`src/rtl/mdu_div_ctrl.sv`:
```
`timescale 1ns/1ps
// -----------------------------------------------------------------------------
// mdu_div_ctrl
//   Multi-cycle divide sequencer for the HI/LO unit. Runs DIV/DIVU as a
//   WIDTH-iteration restoring shift-subtract loop, owns the HI/LO registers,
//   services MTHI/MTLO writes, and raises a combinational stall toward the
//   pipeline while a divide is in flight.
//
//   Sequence: IDLE -> PREP -> ITER (WIDTH cycles) -> FIXUP -> IDLE.
//   Result and done pulse appear WIDTH+2 cycles after the start edge.
//
//   Optional feature macro: MDU_DIVZERO_FAST_EN
//     defined   : divisor==0 is caught in PREP and jumps directly to FIXUP
//     undefined : divisor==0 runs the full loop; same forced result
//   Divide-by-zero result in both builds: hi = dividend, lo = all ones.
//
// Ports:
//   clk, rst_n           clock (rising edge), async active-low reset
//   start, is_signed     issue DIV (is_signed=1) / DIVU (is_signed=0)
//   dividend, divisor    operands, sampled with start in IDLE
//   hilo_rd              MFHI/MFLO in decode (stalls while busy)
//   mthi_we, mtlo_we     HI/LO write strobes with wdata (IDLE only)
//   busy                 divide in progress
//   done                 one-cycle pulse after HI/LO are written by a divide
//   stall                hold PC/pipeline this cycle
//   hi, lo               HI (remainder) and LO (quotient) registers
// -----------------------------------------------------------------------------
module mdu_div_ctrl #(
  parameter int WIDTH = 32,
  parameter int CNT_W = 6
) (
  input  logic             clk,
  input  logic             rst_n,
  input  logic             start,
  input  logic             is_signed,
  input  logic [WIDTH-1:0] dividend,
  input  logic [WIDTH-1:0] divisor,
  input  logic             hilo_rd,
  input  logic             mthi_we,
  input  logic             mtlo_we,
  input  logic [WIDTH-1:0] wdata,
  output logic             busy,
  output logic             done,
  output logic             stall,
  output logic [WIDTH-1:0] hi,
  output logic [WIDTH-1:0] lo
);

  typedef enum logic [1:0] {
    IDLE  = 2'd0,
    PREP  = 2'd1,
    ITER  = 2'd2,
    FIXUP = 2'd3
  } state_e;

  localparam logic [CNT_W-1:0] LAST_STEP = CNT_W'(WIDTH - 1);

  state_e           state_q, state_d;
  logic [CNT_W-1:0] cnt_q,   cnt_d;
  logic [WIDTH-1:0] a_q,     a_d;     // original dividend (needed for /0 result)
  logic [WIDTH-1:0] b_q,     b_d;     // original divisor
  logic             sgn_q,   sgn_d;
  logic [WIDTH-1:0] rem_q,   rem_d;   // partial remainder
  logic [WIDTH-1:0] quo_q,   quo_d;   // dividend magnitude shifting into quotient
  logic [WIDTH-1:0] dvs_q,   dvs_d;   // divisor magnitude
  logic             q_neg_q, q_neg_d;
  logic             r_neg_q, r_neg_d;
  logic [WIDTH-1:0] hi_q,    hi_d;
  logic [WIDTH-1:0] lo_q,    lo_d;
  logic             done_q,  done_d;

  // The shifted remainder can reach 2*divisor-1, so the trial subtract needs
  // one extra bit; a set MSB means the subtraction went negative (restore).
  logic [WIDTH:0] partial;
  logic [WIDTH:0] trial;

  assign partial = {rem_q, quo_q[WIDTH-1]};
  assign trial   = partial - {1'b0, dvs_q};

  always_comb begin
    // NOTE: every _d gets its hold value first so no path leaves a variable
    // unassigned; that is what keeps this block free of inferred latches.
    state_d = state_q;
    cnt_d   = cnt_q;
    a_d     = a_q;
    b_d     = b_q;
    sgn_d   = sgn_q;
    rem_d   = rem_q;
    quo_d   = quo_q;
    dvs_d   = dvs_q;
    q_neg_d = q_neg_q;
    r_neg_d = r_neg_q;
    hi_d    = hi_q;
    lo_d    = lo_q;
    done_d  = 1'b0;

    unique case (state_q)
      IDLE: begin
        // Register writes and divide issue may share an edge; the divide
        // result overwrites later in FIXUP.
        if (mthi_we) hi_d = wdata;
        if (mtlo_we) lo_d = wdata;
        if (start) begin
          a_d     = dividend;
          b_d     = divisor;
          sgn_d   = is_signed;
          state_d = PREP;
        end
      end

      PREP: begin
        // Negating the most negative value wraps to itself, which is exactly
        // its unsigned magnitude.
        quo_d   = (sgn_q && a_q[WIDTH-1]) ? -a_q : a_q;
        dvs_d   = (sgn_q && b_q[WIDTH-1]) ? -b_q : b_q;
        q_neg_d = sgn_q && (a_q[WIDTH-1] ^ b_q[WIDTH-1]);
        r_neg_d = sgn_q && a_q[WIDTH-1];
        rem_d   = '0;
        cnt_d   = '0;
        state_d = ITER;
`ifdef MDU_DIVZERO_FAST_EN
        if (b_q == '0) state_d = FIXUP;
`endif
      end

      ITER: begin
        rem_d = trial[WIDTH] ? partial[WIDTH-1:0] : trial[WIDTH-1:0];
        quo_d = {quo_q[WIDTH-2:0], ~trial[WIDTH]};
        cnt_d = cnt_q + 1'b1;
        if (cnt_q == LAST_STEP) state_d = FIXUP;
      end

      FIXUP: begin
        if (b_q == '0) begin
          hi_d = a_q;
          lo_d = '1;
        end else begin
          hi_d = r_neg_q ? -rem_q : rem_q;
          lo_d = q_neg_q ? -quo_q : quo_q;
        end
        done_d  = 1'b1;
        state_d = IDLE;
      end

      default: state_d = IDLE;
    endcase
  end

  // NOTE: reset clears every register, including HI/LO and the operand
  // latches, so an aborted divide can never leak a partial result.
  always_ff @(posedge clk or negedge rst_n) begin
    if (!rst_n) begin
      state_q <= IDLE;
      cnt_q   <= '0;
      a_q     <= '0;
      b_q     <= '0;
      sgn_q   <= 1'b0;
      rem_q   <= '0;
      quo_q   <= '0;
      dvs_q   <= '0;
      q_neg_q <= 1'b0;
      r_neg_q <= 1'b0;
      hi_q    <= '0;
      lo_q    <= '0;
      done_q  <= 1'b0;
    end else begin
      // NOTE: non-blocking updates so every flop samples the pre-edge values.
      state_q <= state_d;
      cnt_q   <= cnt_d;
      a_q     <= a_d;
      b_q     <= b_d;
      sgn_q   <= sgn_d;
      rem_q   <= rem_d;
      quo_q   <= quo_d;
      dvs_q   <= dvs_d;
      q_neg_q <= q_neg_d;
      r_neg_q <= r_neg_d;
      hi_q    <= hi_d;
      lo_q    <= lo_d;
      done_q  <= done_d;
    end
  end

  assign busy  = (state_q != IDLE);
  assign done  = done_q;
  assign stall = busy && (start || hilo_rd || mthi_we || mtlo_we);
  assign hi    = hi_q;
  assign lo    = lo_q;

endmodule
```
`config.mk`:
```
export PLATFORM = ihp-sg13g2
export DESIGN_NAME = mdu_div_ctrl
export DESIGN_NICKNAME = d
export VERILOG_FILES = /design/src/rtl/mdu_div_ctrl.sv
export SDC_FILE = /design/constraint.sdc
export NUM_CORES = 1
export LEC_CHECK = 0
export ABC_CLOCK_PERIOD_IN_PS = 6010
export BUFFER_PORTS_ARGS = -buffer_cell sg13g2_buf_2
export CAP_MARGIN = 20
export CORE_MARGIN = 25
export CORE_UTILIZATION = 30
export CTS_CLUSTER_SIZE = 5
export DETAILED_ROUTE_END_ITERATION = 8
export HOLD_SLACK_MARGIN = 0.1
export MAX_ROUTING_LAYER = Metal4
export SKIP_LAST_GASP = 1
export SLEW_MARGIN = 20
export SYNTH_ARGS = -nofsm -noshare
export SYNTH_HDL_FRONTEND = slang
export SYNTH_SLANG_ARGS = --single-unit
```
`constraint.sdc`:
```
create_clock -name clk -period 6.01 [get_ports clk]
set_clock_uncertainty 0.05 [all_clocks]
set_input_delay 0.9015 -clock clk [delete_from_list [all_inputs] [get_ports clk]]
set_output_delay 0.9015 -clock clk [all_outputs]
set_load 0.02 [all_outputs]
```
==> results of run 1 <==
area by class of cell:
cell class	instances	area share
Inverter	60	0.01044
Timing Repair Buffer	334	0.08729
Sequential cell	236	0.3696
Clock inverter	1	0.0001740
Clock buffer	58	0.08341
Multi-Input combinational cell	1357	0.4491
layer usage:
metal / track usage / routed length (um)
Metal5: - / 0
Metal4: 0 / 1088
Metal3: 0.1305 / 35680
Metal2: 0.1177 / 25320
sequential cells by signal, summed over array words and instances (netlist names):
signal	flops
b_q	32
quo_q	32
cnt_q	6
a_q	32
r_neg_q	1
q_neg_q	1
done	1
sgn_q	1
dvs_q	32
lo	32
rem_q	32
state_q	2
hi	32
placed cells by master (no fill, tap or decap), drive strengths merged:
master  netlist  layout
o21ai       275     275
and4          3       3
nand2b       88      88
nand4         9       9
inv          60      61
or4           9       9
or3           6       6
buf         253     392
a21oi       119     119
nand3b        3       3
nor2        121     121
nor3         36      36
dfrbpq      236     236
xor2         70      70
nor4         16      16
nor2b        40      40
mux2         96      96
and3          2       2
or2          16      16
xnor2       114     114
a221oi       19      19
nand2       222     222
nand3        44      44
a22oi        11      11
a21o         22      22
and2         16      16
through the flow:
step           hold WS [ns]  setup WS (ns)
2_1_floorplan        0.2124          3.516
3_3_place_gp         0.2252          2.763
3_5_place_dp         0.2259          2.564
4_1_cts              0.2337          2.565
5_1_grt              0.2422          2.275
6_report             0.2283          2.555
worst max-delay path: cells and delay by family, from the launching register on:
kind | cells | cell delay [ns]
compound gates | 2 | 0.15
flops | 1 | 0.23
buf+inv | 4 | 0.79
simple gates | 10 | 2.11
cell families (layout without fill, tap and decap cells):
kind of cell	count (synthesis)	count (layout)	share of synthesized area
compound gates	446	446	0.1530
xor+xnor	184	184	0.09507
buf+inv	313	453	0.08842
flops	236	236	0.4115
mux	96	96	0.06200
simple gates	631	631	0.1900
where the power goes:
group | internal [mW] | switching [mW]
clock network | 1.39 | 0.575
logic | 1.65 | 2.09
registers | 3.19 | 0.585
total | 6.23 | 3.25
path summary, 6_finish.rpt:
check	from	to	slack [ns]	cells past startpoint
worst min-delay path	lo[4]	lo[4]	0.23	2
min in group asynchronous	rst_n	lo[8]	0.83	1
worst min register to register	lo[4]	lo[4]	0.23	2
worst max register to register	b_q[0]	hi[19]	2.56	16
worst max-delay path	b_q[0]	hi[19]	2.56	16
max in group asynchronous	rst_n	rem_q[1]	3.79	6
==> impl_metrics.ini, run 1 <==
[sta]
slew_violations = 0
setup_viol = 0
finalCritPeriodShare = 0.5748
hold_viol_final = 0
fmax_mhz = 289.4
rsz0062_at_grt = false
max_slew_margin = 0.8179
fin_tns_setup_ns = 0
fin_crit_ns = 3.455
tightestPinTransition_ns = 0.4567
drv_fanout = 0

[place]
place_hpwl_mm = 50.36
dpl_cell_area_um2 = 28670
port_buffers = 169
dp_cells = 1987
routabilityCongestion = 0.7010

[critical_path]
arrival_ns = 3.54
required_ns = 6.10
path_cells = nor4_2 -> and4_1 -> and4_1 -> nand2b_2 -> or4_1 -> or3_1 -> or3_1 -> nor4_2 -> nand3_1 -> buf_1 -> buf_1 -> buf_1 -> buf_1 -> nand2_1 -> o21ai_1 -> o21ai_1
critPathMaxFanout = 8
crit_path_frequent_cell = buf_1
criticalPathCategory = flip-flop to flip-flop
start_kind = flip-flop
end_kind = flip-flop
max_stage_delay_ns = 0.36
crit_slowest_cell = nand3_1

[die]
die_h_um = 356.0
design.die.area_um2 = 126800
nWellTaps = 0
die_x_um = 356.0
pin_count = 170
core-area_um2 = 92320
initial_utilization = 0.3043
placementRows = 80

[cts]
cts_buffer_depth = 3
clock_latency_ns = 0.27
cts_tree = done
cts_resized = 0
hold_buffers = 0
clock-sinks = 236
root_buffer = buf_16
cts_max_level = 3
clkTransAtPathRegs_ns = 0.02
cts_buffers = 57
cts_setup_buffers = 0

[power]
power_mw = 9.484
cellPowerDensity_nw_per_um2 = 303.2
leakage_nw = 4010
ir_worst_vdd_mv = 9.233

[routing]
wl_per_cell_um = 30.34
drt_iter0_drc = 599
drc = 0
wl_mm = 62.09
vias_per_cell = 6.253
drtPass1Iterations = 5
vias = 12794
ant_nets = 0

[global_routing]
grt_pass1_wl_mm = 93.48
antenna_found_initial = 0
grt_max_degree = 9
grt_pass1_vias = 13428
grt-ovfl-total = 0
track_usage = 0.08647

[synthesis]
ys_types = 36
synth_cells = 1906
yosysMostFrequentCell = o21ai_1
netlist_area_um2 = 28090
ys_warn_count = 1
ys_ff_latch = 236
synth_common_cells = o21ai_1, dfrbpq_1, nand2_1, buf_1, nor2_1
yosysTopAreaCell = dfrbpq_1
synth_area_leaders = dfrbpq_1, o21ai_1, mux2_1
syn-mean-instance-area_um2 = 14.74
synth_seq_area_share = 0.4115
synth_top_area_share = 0.4115
synthFlopType = dfrbpq_1
synthesis.nets = 2009

[cells_and_area]
drive_gt1_frac = 0.1212
design_area_um2 = 31280
multiInputGateArea_um2 = 14050
area_growth_pct = 11.35
regArea_um2 = 11560
fillers = 5932
diodes = 0
nNetsFinal = 2149
final_util = 0.3389
final_cells = 2046

[job]
maxCapViolations = 0

[run_status]
status = finished, final reports clean

[min_path]
min_path_type = flip-flop to flip-flop
Power figures use the tool's default switching activity.
==> inputs of run 2 (changes only) <==
ABC_AREA = 1   (was unset)
ABC_CLOCK_PERIOD_IN_PS = 3400   (was 6010)
clock period = 3.4 ns   (was 6.01 ns; I/O delays follow)
==> impl_metrics.ini, run 2 <==
[critical_path]
r2r-start = quo_q[31]
crit_path_start = quo_q[31]
criticalPathCategory = flip-flop to flip-flop
crit_path_frequent_cell = nand2_2
arrival_ns = 3.28
required_ns = 3.49
crit_slowest_cell = dfrbpq_2
start_kind = flip-flop
end_kind = flip-flop
critPathMaxFanout = 8
max_stage_delay_ns = 0.19

[routing]
vias_per_cell = 6.166
wl_metal3_mm = 29.92
vias = 12677
ant_nets = 0
drtPass1Iterations = 5
routed-wl-metal4_mm = 1.445
wl_mm = 60.78
wl_per_cell_um = 29.56
metal2_length_mm = 29.41
drc = 0
drt_iter0_drc = 774

[sta]
finalCritPeriodShare = 0.9381
max_slew_margin = 0.7773
fin_tns_setup_ns = 0
drv_fanout = 0
fin_crit_ns = 3.190
hold_viol_final = 0
tightestPinTransition_ns = 0.5584
fmax_mhz = 313.5
slew_violations = 0
setup_viol = 0

[synthesis]
synthFlopType = dfrbpq_1
synth_common_cells = a21oi_1, dfrbpq_1, nor2_1, nand2_1, xnor2_1
synth_area_leaders = dfrbpq_1, a21oi_1, xnor2_1
synth_seq_area_share = 0.4324
ys_ff_latch = 236
synthesis.nets = 1829
ys_types = 32
ys_warn_count = 1
synth_top_area_share = 0.4324
synth_cells = 1726
yosysMostFrequentCell = a21oi_1
netlist_area_um2 = 26740
yosysTopAreaCell = dfrbpq_1
syn-mean-instance-area_um2 = 15.49

[die]
placementRows = 78
die_x_um = 348.5
die_h_um = 348.5
design.die.area_um2 = 121500
initial_utilization = 0.3042
core-area_um2 = 87890
pin_count = 170
nWellTaps = 0

[cells_and_area]
area_growth_pct = 14.56
final_cell_mix = a21oi_1, dfrbpq_1, nor2_1
nNetsFinal = 2159
diodes = 0
mostFrequentLayoutCell = a21oi_1
drive_gt1_frac = 0.2184

[cts]
clock-sinks = 236
cts_tree = done
cts_buffers = 57
cts_max_level = 3
root_buffer = buf_16
clkTransAtPathRegs_ns = 0.02
clock_latency_ns = 0.27
cts_buffer_depth = 3

[power]
ir_worst_vdd_mv = 11.04
power_mw = 15.67
power_frac_clock = 0.221
internal_power_mw = 10.40
switching_share = 0.3361
cellPowerDensity_nw_per_um2 = 511.7
leakage_nw = 3767
switchingPower_mw = 5.267
comb_power_share = 0.373
seq_power_share = 0.407

[global_routing]
track_usage = 0.08774
antenna_found_initial = 0
grt_pass1_vias = 13188
grt_max_degree = 9
grt_pass1_wl_mm = 91.45
grt-ovfl-total = 0

[place]
routabilityCongestion = 0.6801
place_hpwl_mm = 49.59
port_buffers = 169

[run_status]
status = finished, final reports clean

[min_path]
hp-start = cnt_q[5]
min_path_type = flip-flop to flip-flop

[job]
maxCapViolations = 0
==> run 2: routing by layer <==
layer / global-route usage / vias to the layer above / share of wire
Metal4: 0.0006595 / 0 / 0.024
Metal2: 0.1424 / 5875 / 0.48
Metal3: 0.1136 / 219 / 0.49
Metal5: - / - / 0
Metal1: - / 6583 / -
==> run 2: cell families (layout without fill, tap and decap cells) <==
| kind of cell | Yosys count | after routing | synth area share |
|---|---|---|---|
| compound gates | 471 | 471 | 0.1736 |
| xor+xnor | 143 | 143 | 0.07764 |
| buf+inv | 253 | 583 | 0.1104 |
| flops | 236 | 236 | 0.4324 |
| mux | 26 | 26 | 0.01764 |
| simple gates | 597 | 597 | 0.1883 |
==> run 2: stage by stage <==
| stage | instances | utilization | setup slack (ns) | area (um^2) | hold WS (ns) |
|---|---|---|---|---|---|
| 2_1_floorplan | 1726 | - | 0.5848 | 26740 | 0.2181 |
| 3_3_place_gp | 1971 | 0.3147 | 0.1181 | 27660 | 0.2314 |
| 3_5_place_dp | 1971 | 0.3147 | 0.03436 | 27660 | 0.2439 |
| 4_1_cts | 2030 | 0.3444 | 0.005684 | 30270 | 0.2506 |
| 5_1_grt | 2056 | 0.3485 | -0.04937 | 30630 | 0.2625 |
| 6_report | 2056 | 0.3485 | 0.2103 | 30630 | 0.2455 |
==> run 2: area by class of cell <==
class,instances,area (um^2)
multi-input combinational,1237,12280
fill,5674,57260
clock buffer,58,2609
sequential,236,11570
timing repair buffer,374,3172
clock inverter,1,5.443
inverter,150,996.1
==> run 2: worst max-delay path, delay by kind of cell (launching register included) <==
kind | cells | cell delay, ns
AO/OA/AOI/OAI | 2 | 0.20
flip-flops | 1 | 0.19
buffers and inverters | 3 | 0.25
AND/OR/NAND/NOR | 36 | 2.38
==> run 2: path summary, 6_finish.rpt <==
path                       cells past startpoint  slack (ns)        end
hold reg to reg                                2        0.25   cnt_q[5]
max in group asynchronous                      5        1.84     b_q[6]
setup / recovery                              41        0.21  rem_q[29]
setup reg to reg                              41        0.21  rem_q[29]
min in group asynchronous                      1        0.49      lo[5]
hold / removal                                 2        0.25   cnt_q[5]
==> run 2: power groups by stage <==
stage,clock network [mW],registers [mW],logic (mW)
2_1_floorplan,0,6.32,4.41
3_3_place_gp,0,6.35,5.54
3_5_place_dp,0,6.39,5.62
4_1_cts,3.48,6.37,5.66
5_1_grt,3.60,6.50,6.48
6_report,3.46,6.37,5.84
==> run 2: what timing repair did <==
| action | in CTS | in global routing |
|---|---|---|
| setup endpoints to repair | 0 | 98 |
| resized for setup | 0 | 28 |
| hold buffers | 0 | 0 |
| setup buffers | 0 | 26 |
==> inputs of run 3 (changes only) <==
ABC_AREA = unset   (was 1)
==> impl_metrics.ini, run 3 (same netlist as run 1, synthesis figures left out) <==
[die]
initial_utilization = 0.3043
pin_count = 170
core-area_um2 = 92320
nWellTaps = 0
design.die.area_um2 = 126800
placementRows = 80
die_h_um = 356.0
die_x_um = 356.0

[place]
routabilityCongestion = 0.7004
place_hpwl_mm = 52.20
port_buffers = 169
place_ws_ns = 0.2804

[power]
leakage_nw = 3993
ir_worst_vdd_mv = 11.81
cellPowerDensity_nw_per_um2 = 536.8

[critical_path]
r2r-start = b_q[0]
criticalPathCategory = flip-flop to flip-flop
arrival_ns = 3.07
critPathMaxFanout = 8
start_kind = flip-flop
crit_path_start = b_q[0]
path_cells = nor4_2 -> and4_1 -> and4_1 -> nand2b_2 -> or4_1 -> or3_1 -> or3_1 -> nor4_2 -> nand2_2 -> nor2_2 -> buf_1 -> buf_1 -> nor2_1 -> a21oi_1 -> o21ai_1
required_ns = 3.49
end_kind = flip-flop
max_stage_delay_ns = 0.36
crit_slowest_cell = nor4_2

[routing]
drt_iter0_drc = 628
drc = 0
ant_nets = 0
vias_per_cell = 6.277
wl_mm = 63.71
wl_per_cell_um = 30.87
drtPass1Iterations = 5
vias = 12956

[global_routing]
antenna_found_initial = 0
grt-ovfl-total = 0
grt_pass1_wl_mm = 95.34
grt_max_degree = 9
track_usage = 0.08812
grt_pass1_vias = 13474

[cts]
clkTransAtPathRegs_ns = 0.02
cts_buffers = 57
root_buffer = buf_16
cts_buffer_depth = 3
clock_latency_ns = 0.28
clock-sinks = 236
cts_max_level = 3
cts_resized = 0
cts_tree = done

[sta]
fin_crit_ns = 2.979
hold_viol_final = 0
max_slew_margin = 0.7969
finalCritPeriodShare = 0.8761
rsz0062_at_grt = false
fin_ws_ns = 0.4214
slew_violations = 0
drv_fanout = 0
fmax_mhz = 335.7
setup_viol = 0
fin_tns_setup_ns = 0
tightestPinTransition_ns = 0.5092

[cells_and_area]
area_growth_pct = 12.01
fillers = 5977
mostFrequentLayoutCell = o21ai_1
drive_gt1_frac = 0.1255
final_cell_mix = o21ai_1, dfrbpq_1, nand2_1
diodes = 0
nNetsFinal = 2167

[run_status]
status = finished, final reports clean

[job]
maxCapViolations = 0

[min_path]
min_path_type = flip-flop to flip-flop
hp-start = lo[4]
run 3: cell types whose count changed in the layout (fill, tap and decap cells not counted), sizes merged, moves of 63 or more:
cell | previous run | this run
o21ai | 111 | 275
a21oi | 278 | 119
nor2 | 217 | 121
inv | 151 | 61
mux2 | 26 | 96
a22oi | 74 | 11
run 3: area by class of cell:
type	count	area (um^2)	share of cell area
inverters	60	326.6	0.01038
flip-flops and latches	236	11560	0.3674
multi-input cells	1357	14050	0.4464
clock buffers	58	2609	0.08291
clock inverters	1	5.443	0.0001730
repair buffers	352	2918	0.09271
run 3: per-layer routing:
layer	vias to the layer above	share of wire	GRT usage	wire length, um
Metal1	6780	-	-	-
Metal2	5950	0.41	0.1197	25850
Metal3	226	0.58	0.1332	36720
Metal4	0	0.018	0	1139
Metal5	-	0	-	0
run 3: critical path, delay by kind of cell, from the launching register on:
kind | cells | cell delay (ns)
flops | 1 | 0.22
buf+inv | 2 | 0.37
compound gates | 2 | 0.14
simple gates | 11 | 2.08
run 3: power breakdown:
part,switching [mW],total [mW],internal [mW]
clock network,1.00,3.46,2.45
logic,3.80,6.74,2.94
registers,1.05,6.69,5.65
run 3: path summary, 6_finish.rpt:
path	end	slack, ns	depth (start not counted)
worst max-delay path	hi[3]	0.42	15
worst max register to register	hi[3]	0.42	15
worst min register to register	lo[4]	0.23	2
min in group asynchronous	hi[9]	0.48	1
worst min-delay path	lo[4]	0.23	2
max in group asynchronous	lo[23]	1.89	5
run 3: metrics by stage:
stage	hold WS [ns]	total power, mW	instance area (um^2)	utilization	cells
final	0.2302	16.89	31470	0.3409	2064
after global routing	0.2444	17.88	31470	0.3409	2064
after CTS	0.2347	16.87	31450	0.3407	2063
after detailed placement	0.2281	13.37	28840	0.3124	2004
after global placement	0.2255	13.19	28840	0.3124	2004
after floorplan	0.2124	11.59	28090	-	1906
run 3: timing repair:
action / in CTS / in global routing
endpoints found under the setup margin: 0 / 1
hold buffers: 0 / 0
setup buffers: 0 / 1
endpoints found under the hold margin: 0 / 0
